<file path="config.mk">
export PLATFORM = ihp-sg13g2
export DESIGN_NAME = inst_queue
export DESIGN_NICKNAME = d
export VERILOG_FILES = /design/src/rtl/inst_queue_pkg.sv /design/src/rtl/inst_queue_compact.sv /design/src/rtl/inst_queue.sv
export SDC_FILE = /design/constraint.sdc
export NUM_CORES = 1
export LEC_CHECK = 0
export ABC_AREA = 1
export BUFFER_PORTS_ARGS = -buffer_cell sg13g2_buf_1
export CAP_MARGIN = 10
export CORE_MARGIN = 20
export CORE_UTILIZATION = 65
export CTS_CLUSTER_SIZE = 6
export DETAILED_ROUTE_END_ITERATION = 10
export PLACE_DENSITY = 0.88
export SETUP_SLACK_MARGIN = 0.4
export SKIP_LAST_GASP = 1
export SYNTH_ARGS = -nofsm -noshare
export SYNTH_HDL_FRONTEND = slang
export SYNTH_SLANG_ARGS = --single-unit
export TNS_END_PERCENT = 50
</file>
<file path="constraint.sdc">
create_clock -name clk -period 3.65 [get_ports clk]
set_input_delay 0.73 -clock clk [delete_from_list [all_inputs] [get_ports clk]]
set_output_delay 0.73 -clock clk [all_outputs]
set_load 0.005 [all_outputs]
</file>
<file path="src/rtl/inst_queue_pkg.sv">
// Shared types and constants for the two-wide fetch-to-decode instruction queue.
package inst_queue_pkg;

   localparam int unsigned IQ_DEFAULT_DEPTH = 8;

   typedef struct packed {
      logic [31:0] pc;
      logic [31:0] inst;
   } iq_entry_t;

endpackage

</file>
<file path="src/rtl/inst_queue_compact.sv">
// Packs the valid fetch slots into program order and counts them; purely combinational.
module inst_queue_compact
   import inst_queue_pkg::*;
(
   input  logic      slot0_valid,
   input  logic      slot1_valid,
   input  iq_entry_t slot0,
   input  iq_entry_t slot1,
   output iq_entry_t cmp0,
   output iq_entry_t cmp1,
   output logic [1:0] n_valid
);

   always_comb begin
      // A lone slot 1 moves down so the oldest valid instruction is always cmp0.
      cmp0    = slot0_valid ? slot0 : slot1;
      cmp1    = slot1;
      n_valid = {1'b0, slot0_valid} + {1'b0, slot1_valid};
   end

endmodule

</file>
<file path="src/rtl/inst_queue.sv">
// Two-wide circular instruction queue between fetch and decode.
// Optional same-cycle bypass when empty: define INST_QUEUE_BYPASS_EN.
module inst_queue
   import inst_queue_pkg::*;
#(
   parameter int unsigned DEPTH = IQ_DEFAULT_DEPTH
) (
   input  logic        clk,
   input  logic        rst,
   input  logic        flush,
   input  logic        in_valid,
   output logic        in_ready,
   input  logic        in_inst0_valid,
   input  logic        in_inst1_valid,
   input  logic [31:0] in_inst0_pc,
   input  logic [31:0] in_inst1_pc,
   input  logic [31:0] in_inst0_inst,
   input  logic [31:0] in_inst1_inst,
   output logic        out0_valid,
   output logic        out1_valid,
   output logic [31:0] out0_pc,
   output logic [31:0] out0_inst,
   output logic [31:0] out1_pc,
   output logic [31:0] out1_inst,
   input  logic        dec_ready
);

   localparam int unsigned PW = $clog2(DEPTH);
   localparam int unsigned CW = PW + 1;

   typedef logic [PW-1:0] ptr_t;
   typedef logic [CW-1:0] cnt_t;

   iq_entry_t mem_q [DEPTH];
   ptr_t      head_q, head_d, tail_q, tail_d;
   cnt_t      count_q, count_d;

   iq_entry_t slot0, slot1, cmp0, cmp1, rd0, rd1;
   logic [1:0] n_in, n_out;
   logic       q_v0, q_v1, enq, byp_take;

   assign slot0 = {in_inst0_pc, in_inst0_inst};
   assign slot1 = {in_inst1_pc, in_inst1_inst};

   inst_queue_compact u_compact (
      .slot0_valid (in_inst0_valid),
      .slot1_valid (in_inst1_valid),
      .slot0       (slot0),
      .slot1       (slot1),
      .cmp0        (cmp0),
      .cmp1        (cmp1),
      .n_valid     (n_in)
   );

   assign rd0      = mem_q[head_q];
   assign rd1      = mem_q[head_q + ptr_t'(1)];
   assign q_v0     = (count_q != '0);
   assign q_v1     = (count_q >= cnt_t'(2));
   // Registered-only: never depends on dec_ready or the incoming packet.
   assign in_ready = (count_q <= cnt_t'(DEPTH - 2));

   always_comb begin
      out0_valid = q_v0;
      out1_valid = q_v1;
      out0_pc    = rd0.pc;
      out0_inst  = rd0.inst;
      out1_pc    = rd1.pc;
      out1_inst  = rd1.inst;
      byp_take   = 1'b0;
`ifdef INST_QUEUE_BYPASS_EN
      if ((count_q == '0) && !flush && in_valid) begin
         out0_valid = (n_in != 2'd0);
         out1_valid = (n_in == 2'd2);
         out0_pc    = cmp0.pc;
         out0_inst  = cmp0.inst;
         out1_pc    = cmp1.pc;
         out1_inst  = cmp1.inst;
         // Decode takes the bypassed slots directly, so nothing is stored.
         byp_take   = dec_ready;
      end
`endif
   end

   assign enq   = in_valid & in_ready & ~flush & ~byp_take;
   assign n_out = dec_ready ? ({1'b0, q_v0} + {1'b0, q_v1}) : 2'd0;

   always_comb begin
      head_d  = head_q + ptr_t'(n_out);
      tail_d  = enq ? (tail_q + ptr_t'(n_in)) : tail_q;
      count_d = count_q + (enq ? cnt_t'(n_in) : cnt_t'(0)) - cnt_t'(n_out);
      if (flush) begin
         head_d  = '0;
         tail_d  = '0;
         count_d = '0;
      end
   end

   always_ff @(posedge clk) begin
      if (rst) begin
         head_q  <= '0;
         tail_q  <= '0;
         count_q <= '0;
      end else begin
         head_q  <= head_d;
         tail_q  <= tail_d;
         count_q <= count_d;
      end
   end

   // Storage is deliberately left out of reset.
   always_ff @(posedge clk) begin
      if (enq && (n_in != 2'd0)) mem_q[tail_q] <= cmp0;
      if (enq && (n_in == 2'd2)) mem_q[tail_q + ptr_t'(1)] <= cmp1;
   end

endmodule

</file>
==> run summary, run 1 <==
Nets - 4775
Tcrit/Tclk final - 83.6%
Area Growth Syn to Fin - 16.5%
Antenna Violating Nets Remaining - 0
Post-placement cell count - 4534
Die width - 334 µm
First-pass DRT Iterations - 5
Post-layout min period - 3.05 ns
CTS Root Cell - buf_16
Fin. Hold Viols - 0
Post-Synthesis Cells - 3663
Sequential-to-total area share from yosys stat - 45.7%
Worst hold path type - reg -> reg
WS Path Type - reg -> out
Hold Buf Count CTS - 0
TritonCTS clock tree - built
Final clock skew - 0.00893 ns
Clock sink total - 522
Tightest Pin Transition - 0.402 ns
Max-fanout violation count - 1
Maximum vdd ir drop - 8.76 mV
Maximum clock rate - 0.328 GHz
Finished Layout Cells - 4647
GRT overflow - 0
Combinational family with the most area after synthesis - compound AO/OA/AOI/OAI gates
CP Data Arrival Time - 2.32 ns
Post-synth cell types - 34
Unrepaired setup endpoints after global routing - false
Clock buffer depth - 3
Multiplexer share of the synthesized area - 1.04%
Post-synthesis cell area - 56000 µm²
Max-cap violations - 0
PortBufs - 265
Final setup TNS - 0 ns
CP Launch Type - flop
GR Util Metal4 - 2.33%
Routed WL - 163000 µm
H-tree Lvls - 4
Final setup margin - 0.599 ns
Top Usage Layer GRT - Metal2
Area of the multi-input gates - 22100 µm²
Register bit total from synthesis - 522
N_taps - 0
Initial Utilization - 66.5%
Via/cell ratio - 7.17
Antenna violations before repair - 0
Clk pin slew, worst setup/hold paths - 0.02 ns
Crit path max fanout - 8
Drc violations - 0
Die height - 334 µm
Metal2 Resource Use GR - 43.6%
Max Transition Viols Final - 0
Top cells by area, synth - dfrbpq_1 (46%), a22oi_1 (15%), o21ai_1 (8.6%)
Endpoint class of the critical path - output pin
Post-synthesis simple-gate area fraction - 8.76%
First-pass GRT wire length - 241000 µm
Status - finished with violations
Worst-skew pair later-pin latency - 0.33 ns
Xor-xnor portion of the synthesized cell area - 0.0519%
Via Count - 33328
Failing checks - fanout limit
Final GP Congestion - 0.542
Post-CTS Setup Bufs - 0
Mean Syn Cell Area - 15.3 µm²
# diodes - 0
Pwr Density - 260 nW/µm²
Fillcell total - 3395
Required @ worst endpoint - 2.92 ns
Post-synthesis compound-gate area fraction - 29.6%
DR WL/cell - 35.1 µm
Iteration-0 DRC Markers - 4042
CTS Buf Count - 104
Post-DP HPWL - 119000 µm
Metal3 Usage GRT - 29.3%
Final hold slack - 0.314 ns
Vias in the first global route - 31114
Global Route Usage Sum - 18.5%
Register cell area after layout - 25600 µm²
P_leak - 1670 nW
Synth Flop Type - dfrbpq_1
Cell taking the most area after synthesis - dfrbpq_1
Layout cell share with drive strength beyond 1 - 3.89%
Post-place setup slack - 0.801 ns
Synth top area share - 45.7%
Die area - 111000 µm²
Most common cell after layout, fill and taps aside - a22oi_1
Final-report setup violation count - 0
Pin count of the biggest net entering global routing - 17
Row count - 76
Final Power - 0.0170 W
Most frequent cells in the layout - a22oi_1 (793), buf_1 (772), o21ai_1 (533)
YS warnings - 1
Core Region - 84300 µm²
Max_slew headroom - 84.0%
IO Pins - 266
## timing repair
| action | 4_1_cts | 5_1_grt |
|---|---|---|
| gates cloned | 0 | 0 |
| setup endpoints to repair | 2 | 15 |
| endpoints found under the hold margin | 0 | 0 |
| resized for setup | 1 | 4 |
## path summary, 6_finish.rpt
kind / cells after the start / start / end / slack (ns)
setup reg to reg: 10 / count_q[2] / mem_q[4][55] / 1.30
hold reg to reg: 2 / mem_q[2][63] / mem_q[2][63] / 0.31
hold / removal: 2 / mem_q[2][63] / mem_q[2][63] / 0.31
setup / recovery: 11 / head_q[1] / out1_inst[11] / 0.60
## layer usage
metal   wire (µm)  vias up  part of all wire [%]
Metal1          -    14977                     -
Metal2      69100    15208                    42
Metal3      71500     2972                    44
Metal4      20800      171                    13
Metal5       1800        -                   1.1
## cell type report
type | instances | share of cell area (%)
flip-flops and latches | 522 | 39.2
multi-input cells | 2187 | 33.9
repair buffers | 779 | 8.69
clock buffers | 113 | 7.86
tie cells | 522 | 5.81
inverters | 524 | 4.50
## registers in the layout, indices dropped and copies added, names as in the netlist
signal and count:
tail_q 3, head_q 3, mem_q 512, count_q 4
## critical path, stage by stage, from the launching register on
cell and delay (ns):
dfrbpq_1 0.24, nand2_1 0.14, buf_1 0.23, nor2_1 0.15
nor2_2 0.13, inv_4 0.04, buf_1 0.23, buf_1 0.26
buf_1 0.23, nand3_1 0.16, and2_1 0.10, buf_1 0.08
## cells in the mapped netlist (3+ instances only)
cell and count:
nor4_1 26, inv_1 506, buf_1 169, buf_8 57, inv_4 4, inv_8 3, nand2b_1 65, or2_1 4
and3_1 36, dfrbpq_1 522, inv_2 11, buf_4 60, a221oi_1 153, o21ai_1 533, a21oi_1 87, mux2_1 32
a22oi_1 793, nand2_1 109, nor2_1 214, nand3_1 45, nor2_2 29, buf_16 17, and2_1 26, buf_2 126
a21o_1 11, nor3_1 9, nand2_2 7
## logic make-up (layout without fill, tap and decap cells)
family,count (synthesis),in the layout
AOI/OAI and AO/OA,1577,1577
xor gates and xnor gates,2,2
buffers and inverters,953,1416
DFF,522,522
muxes,32,32
other,1,522
and+or+nand+nor,576,576
## power by group
| part | switching (W) | internal [W] |
|---|---|---|
| logic | 0.00100 | 0.000682 |
| clock network | 0.00202 | 0.00448 |
| registers | 0.000390 | 0.00839 |
## through the flow
| stage | utilization [%] | cell area [µm²] |
|---|---|---|
| after detailed placement | 71.3 | 60100 |
| final | 77.4 | 65200 |
| after CTS | 77.4 | 65200 |
| after floorplan | - | 59800 |
| after global placement | 71.3 | 60100 |
| after global routing | 77.4 | 65200 |
Power figures use the tool's default switching activity.
==> inputs of run 2 (changes only) <==
ABC_AREA = 0   (was 1)
CORE_UTILIZATION = 55   (was 65)
PLACE_DENSITY = 0.79   (was 0.88)
clock period = 2.64 ns   (was 3.65 ns; I/O delays follow)
==> run summary, run 2 <==
Status - finished with violations
Failing checks - fanout limit
Antenna Violating Nets Remaining - 0 (unchanged)
Register cell area after layout - 25600 µm² (about the same)
Critical path cell sequence - buf_2 > buf_2 > buf_2 > mux4_1 > mux2_1 > buf_1
Hold path startpoint - mem_q[3][19]
Via/cell ratio - 6.38 (-11%)
Tightest Pin Transition - 0.479 ns (+0.0772 ns)
Worst reg2reg endpoint - mem_q[4][28]
Final setup TNS - 0 ns (unchanged)
Net switching power figure - 0.00443 W (+30%)
Worst hold path type - reg -> reg
Max Transition Viols Final - 0 (unchanged)
Worst-skew pair later-pin latency - 0.35 ns (+0.02 ns)
Final setup margin - 0.484 ns (-0.115 ns)
Clock sink total - 522 (unchanged)
Hold Crit Depth - 2 (unchanged)
Max-cap violations - 0 (unchanged)
Fin util - 64.5% (-13 points)
TritonCTS clock tree - built
Post-DP HPWL - 107000 µm (-11%)
Dpl cell area - 63100 µm² (+5.1%)
Nets - 4604 (-3.6%)
Cell taking the most area after synthesis - dfrbpq_1
Max reg flops - 512 (unchanged)
P_leak - 2830 nW (+70%)
Final GP Congestion - 0.550 (+1.5%)
Final instance area - 68700 µm² (+5.4%)
Clock Power Share - 39.0% (+0.7 points)
Clk pin slew, worst setup/hold paths - 0.02 ns (about the same)
Iteration-0 DRC Markers - 2173 (-46%)
Fin. Hold Viols - 0 (unchanged)
Layout cell share with drive strength beyond 1 - 7.31% (+3.4 points)
CP bufs+invs - 4 (-2)
Mean Syn Cell Area - 17.1 µm² (+12%)
YS warnings - 1 (unchanged)
Row count - 86 (+13%)
PortBufs - 265 (unchanged)
Sequential-to-total area share from yosys stat - 43.2% (-2.5 points)
Comb power frac - 10.9% (+1.0 points)
Largest registers - mem_q x512, count_q x4
Final-report setup violation count - 0 (unchanged)
Sequential Power Share - 50.2% (-1.5 points)
Post-synth cell types - 36 (+5.9%)
Most instantiated cells after synthesis - o21ai_1 (679), dfrbpq_1 (522), inv_1 (437)
GRT overflow - 0 (unchanged)
RR Startpoint - count_q[0]
First-pass DRT Iterations - 5 (unchanged)
Core Region - 107000 µm² (+26%)
N_taps - 0 (unchanged)
First-pass GRT wire length - 209000 µm (-13%)
Crit path top cell by count - buf_2
Sw frac - 19.2% (-0.90 points)
Post-Synthesis Cells - 3465 (-5.4%)
Top-count cell post-synth - o21ai_1
Slowest stage delay, CP - 0.25 ns (about the same)
Final hold slack - 0.299 ns (-0.0151 ns)
Max_slew headroom - 80.9% (-3.1 points)
Drc violations - 0 (unchanged)
Post-place setup slack - 0.176 ns (-0.625 ns)
CP max stage cell - mux4_1
Fillcell total - 5168 (+52%)
Maximum clock rate - 0.464 GHz
Most common cell after layout, fill and taps aside - o21ai_1
Pwr Density - 335 nW/µm² (+29%)
Tcrit/Tclk final - 81.6%
WS Path Type - reg -> out
Crit path max fanout - 7 (-1)
Global Route Usage Sum - 13.2% (-5.3 points)
Die width - 368 µm (+10%)
Final clock skew - 0.00812 ns (-0.000809 ns)
DR WL/cell - 31.4 µm (-11%)
CTS Root Cell - buf_16
Worst Hold End - mem_q[3][19]
H-tree Lvls - 4 (unchanged)
Worst r2r path cells - 7 (-3)
Hold Buf Count CTS - 0 (unchanged)
Die height - 368 µm (+10%)
Power Internal - 0.0186 W (+37%)
Routed WL - 141000 µm (-14%)
Antenna violations before repair - 0 (unchanged)
Area of the multi-input gates - 25100 µm² (+13%)
Endpoint class of the critical path - output pin
CP Launch Type - flop
Largest register by flop count - mem_q
Vias in the first global route - 28081 (-9.7%)
Max-fanout violation count - 1 (unchanged)
Top delay family on crit path - buffers and inverters
CP Data Arrival Time - 1.63 ns (-0.69 ns)
Via Count - 28557 (-14%)
Top cells by area, synth - dfrbpq_1 (43%), o21ai_1 (10%), mux4_1 (8.2%)
Register bit total from synthesis - 522 (unchanged)
Synth Flop Type - dfrbpq_1
Most frequent cells in the layout - o21ai_1 (679), buf_1 (617), tiehi (522)
# diodes - 0 (unchanged)
Clock buffer depth - 3 (unchanged)
Die area - 136000 µm² (+22%)
IO Pins - 266 (unchanged)
Synth top area share - 43.2% (-2.5 points)
Area Growth Syn to Fin - 16.0%
Post-synthesis cell area - 59300 µm² (+5.8%)
Post-layout min period - 2.16 ns
Maximum vdd ir drop - 16.3 mV (+86%)
Initial Utilization - 55.6% (-11 points)
Required @ worst endpoint - 2.11 ns (-0.81 ns)
Reg-to-reg slack, setup - 0.59 ns (-0.71 ns)
Unrepaired setup endpoints after global routing - true
Pin count of the biggest net entering global routing - 17 (unchanged)
CTS Buf Count - 104 (unchanged)
-- run 2: cell count changes in the layout (fill, tap and decap cells not counted), moves of 42 or more --
cell,delta
a22oi_1,-364
mux2_1,+218
buf_1,-155
a221oi_1,-146
o21ai_1,+146
nand2_1,+142
mux4_1,+128
buf_2,+119
nor2_1,-73
inv_1,-69
nand2b_1,-59
buf_4,+46
nand3_1,-42
-- run 2: final cells by class --
cell class                 count  share of cell area, %
clock buffer                 113                   7.46
sequential                   522                   37.2
timing repair buffer         809                   9.83
tie                          522                   5.51
multi-input combinational   2072                   36.5
inverter                     438                   3.47
-- run 2: through the flow --
stage | power (W) | std cells
CTS | 0.0230 | 4472
detailed placement | 0.0141 | 4359
global route | 0.0237 | 4476
floorplan | 0.0133 | 3986
global placement | 0.0140 | 4359
finish | 0.0231 | 4476
-- run 2: what timing repair did --
| action | CTS | global route |
|---|---|---|
| setup buffers | 0 | 4 |
| resized for setup | 69 | 86 |
| setup endpoints to repair | 120 | 119 |
| pin swaps | 0 | 0 |
| endpoints found under the hold margin | 0 | 0 |
-- run 2: routing by layer --
metal   up-vias  routed length, µm  global-route usage (%)
Metal1    14151                  -                       -
Metal2    13082              68800                    32.1
Metal3     1309              62600                    21.2
Metal4       15               9060                   0.421
Metal5        -                 99                       0
-- run 2: worst min-delay path, stage by stage, from the launching register on --
cell and delay [ns]:
dfrbpq_1 0.17, inv_1 0.03, o21ai_1 0.05
-- run 2: power groups by stage --
stage               logic [W]  registers (W)  clock network [W]
floorplan             0.00175         0.0115                  0
global placement      0.00237         0.0116                  0
detailed placement    0.00244         0.0116                  0
CTS                   0.00247         0.0116            0.00897
global route          0.00277         0.0116            0.00929
finish                0.00250         0.0116            0.00899
-- run 2: worst max-delay path by stage --
stage	depth (start not counted)	endpoint	from	slack, ns
floorplan	9	mem_q[2][15]	flush	0.99
global placement	8	mem_q[4][22]	flush	0.23
detailed placement	8	mem_q[4][22]	flush	0.18
CTS	7	out1_pc[3]	head_q[1]	0.35
global route	6	out1_pc[10]	head_q[0]	0.32
finish	6	out1_pc[10]	head_q[0]	0.48
-- run 2: logic make-up (layout without fill, tap and decap cells) --
logic type / Yosys count / count (layout) / synth area share (%)
buffers and inverters: 870 / 1360 / 14.5
flip-flops: 522 / 522 / 43.2
AND/OR/NAND/NOR: 441 / 441 / 5.85
XOR/XNOR: 8 / 8 / 0.196
AO/OA/AOI/OAI: 1245 / 1245 / 20.4
multiplexers: 378 / 378 / 15.9
other: 1 / 522 / 0.0122
==> inputs of run 3 (changes only) <==
CORE_UTILIZATION = 61   (was 55)
PLACE_DENSITY = 0.83   (was 0.79)
clock period = 2.1 ns   (was 2.64 ns; I/O delays follow)
==> run summary, run 3 (synthesis results as in run 2) <==
WS Path Type - reg -> out
Crit path top cell by count - buf_16
Post-place setup slack - 0.0338 ns (-0.142 ns)
TritonCTS clock tree - built
Die height - 352 µm (-4.5%)
Clock sink total - 522 (unchanged)
Pin count of the biggest net entering global routing - 17 (unchanged)
Maximum clock rate - 0.495 GHz
Die width - 352 µm (-4.5%)
Wl on Metal2 - 76100 µm (+11%)
Endpoint class of the critical path - output pin
Iteration-0 DRC Markers - 3476 (+60%)
PortBufs - 265 (unchanged)
Post-DP HPWL - 106000 µm (-0.89%)
Global Route Usage Sum - 15.6% (+2.4 points)
Final setup margin - 0.0782 ns (-0.406 ns)
Final GP Congestion - 0.532 (-3.3%)
Vias in the first global route - 29238 (+4.1%)
Max-fanout violation count - 1 (unchanged)
Tightest Pin Transition - 0.537 ns (+0.0580 ns)
Critical path cell sequence - buf_16 > buf_16 > buf_16 > buf_16 > nand2_1 > o21ai_1 > nor2_1 > a21oi_1 > mux2_2 > buf_2
Antenna Violating Nets Remaining - 0 (unchanged)
Worst Setup SP - head_q[1]
Fin util - 77.4% (+13 points)
Die area - 124000 µm² (-8.8%)
Final instance area - 73800 µm² (+7.4%)
First-pass DRT Iterations - 5 (unchanged)
Reg-to-reg slack, setup - 0.27 ns (-0.32 ns)
DR WL/cell - 37.3 µm (+19%)
CP Data Arrival Time - 1.60 ns (-0.03 ns)
Post-layout min period - 2.02 ns
Row count - 81 (-5.8%)
Final setup TNS - 0 ns (unchanged)
CP Launch Type - flop
Top Usage Layer GRT - Metal2
First-pass GRT wire length - 225000 µm (+7.4%)
GR Util Metal4 - 1.12% (+0.70 points)
CTS Root Cell - buf_16
Clk pin slew, worst setup/hold paths - 0.02 ns (about the same)
Pwr Density - 402 nW/µm² (+20%)
Top delay family on crit path - buffers and inverters
Hold Crit Depth - 2 (unchanged)
Area Growth Syn to Fin - 24.6%
Worst setup path endpoint - out0_inst[10]
Most frequent cells in the layout - o21ai_1 (679), tiehi (522), dfrbpq_1 (519)
Initial Utilization - 62.1% (+6.5 points)
Hold Buf Count CTS - 0 (unchanged)
N_taps - 0 (unchanged)
Routed WL - 169000 µm (+20%)
H-tree Lvls - 4 (unchanged)
Clock buffer depth - 3 (unchanged)
Slowest stage delay, CP - 0.23 ns (-0.02 ns)
Final hold slack - 0.298 ns (-0.000513 ns)
Required @ worst endpoint - 1.68 ns (-0.43 ns)
Failing checks - fanout limit
Worst-skew pair later-pin latency - 0.36 ns (about the same)
Max Transition Viols Final - 0 (unchanged)
Worst hold path type - reg -> reg
Nets - 4672 (+1.5%)
Dpl cell area - 63900 µm² (+1.2%)
Max-cap violations - 0 (unchanged)
Antenna violations before repair - 0 (unchanged)
Core Region - 95400 µm² (-11%)
# diodes - 0 (unchanged)
Status - finished with violations
GRT overflow - 0 (unchanged)
Drc violations - 0 (unchanged)
Via/cell ratio - 7.18 (+13%)
Crit path max fanout - 7 (unchanged)
Largest registers - mem_q x512, count_q x4
Worst reg2reg endpoint - mem_q[0][8]
Tcrit/Tclk final - 96.3%
Most common cell after layout, fill and taps aside - o21ai_1
Maximum vdd ir drop - 13.3 mV (-18%)
Worst r2r path cells - 8 (+1)
Metal2 Resource Use GR - 37.6% (+5.5 points)
CP max stage cell - dfrbpq_2
Final clock skew - 0.0165 ns (+0.00834 ns)
CP bufs+invs - 5 (+1)
Metal4 wire len - 20800 µm (+130%)
Max reg flops - 512 (unchanged)
CTS Buf Count - 104 (unchanged)
Worst path depth - 10 (+4)
Layout cell share with drive strength beyond 1 - 14.9% (+7.6 points)
Fin. Hold Viols - 0 (unchanged)
Final-report setup violation count - 0 (unchanged)
Unrepaired setup endpoints after global routing - true
Metal3 Wirelength - 71600 µm (+14%)
Via Count - 32616 (+14%)
Metal3 Usage GRT - 24.9% (+3.6 points)
Largest register by flop count - mem_q
RR Startpoint - count_q[0]
Max_slew headroom - 78.6% (-2.3 points)
P_leak - 2100 nW (-26%)
IO Pins - 266 (unchanged)
==> run 3: area by class of cell <==
cell class	instances	area [µm²]
sequential	522	25600
inverter	438	2390
tie	522	3790
timing repair buffer	877	11500
multi-input combinational	2072	25500
fill	3333	21500
clock buffer	113	5130
==> run 3: how the worst min path moves through the flow <==
stage / to / start / slack, ns
3_5_place_dp: mem_q[3][54] / mem_q[3][54] / 0.29
3_3_place_gp: mem_q[3][51] / mem_q[3][51] / 0.29
2_1_floorplan: mem_q[7][11] / mem_q[7][11] / 0.28
5_1_grt: mem_q[3][4] / mem_q[3][4] / 0.32
4_1_cts: mem_q[7][53] / mem_q[7][53] / 0.30
6_report: mem_q[3][37] / mem_q[3][37] / 0.30
==> run 3: tightest hold or removal path: stages, from the launching register on <==
cell and delay [ns]:
dfrbpq_1 0.17, inv_1 0.04, o21ai_1 0.05
==> run 3: where the power goes <==
| group | internal, W | total (W) | switching [W] |
|---|---|---|---|
| sequential | 0.0142 | 0.0146 | 0.000374 |
| combinational | 0.00160 | 0.00367 | 0.00207 |
| clock | 0.00779 | 0.0114 | 0.00360 |
==> run 3: repair_timing <==
item / in CTS / in global routing
endpoints found under the hold margin: 0 / 0
resized for setup: 400 / 237
endpoints found under the setup margin: 152 / 519
setup buffers: 24 / 39
pin swaps: 36 / 65
==> run 3: per-stage QoR <==
stage / total power [W] / instances
4_1_cts: 0.0291 / 4505
3_5_place_dp: 0.0177 / 4368
5_1_grt: 0.0303 / 4544
3_3_place_gp: 0.0176 / 4368
2_1_floorplan: 0.0167 / 3986
6_report: 0.0297 / 4544
==> run 3: layer usage <==
| metal | share of wire [%] | vias up |
|---|---|---|
| Metal4 | 12 | 128 |
| Metal3 | 42 | 2847 |
| Metal5 | 0.45 | - |
| Metal2 | 45 | 15317 |
| Metal1 | - | 14324 |
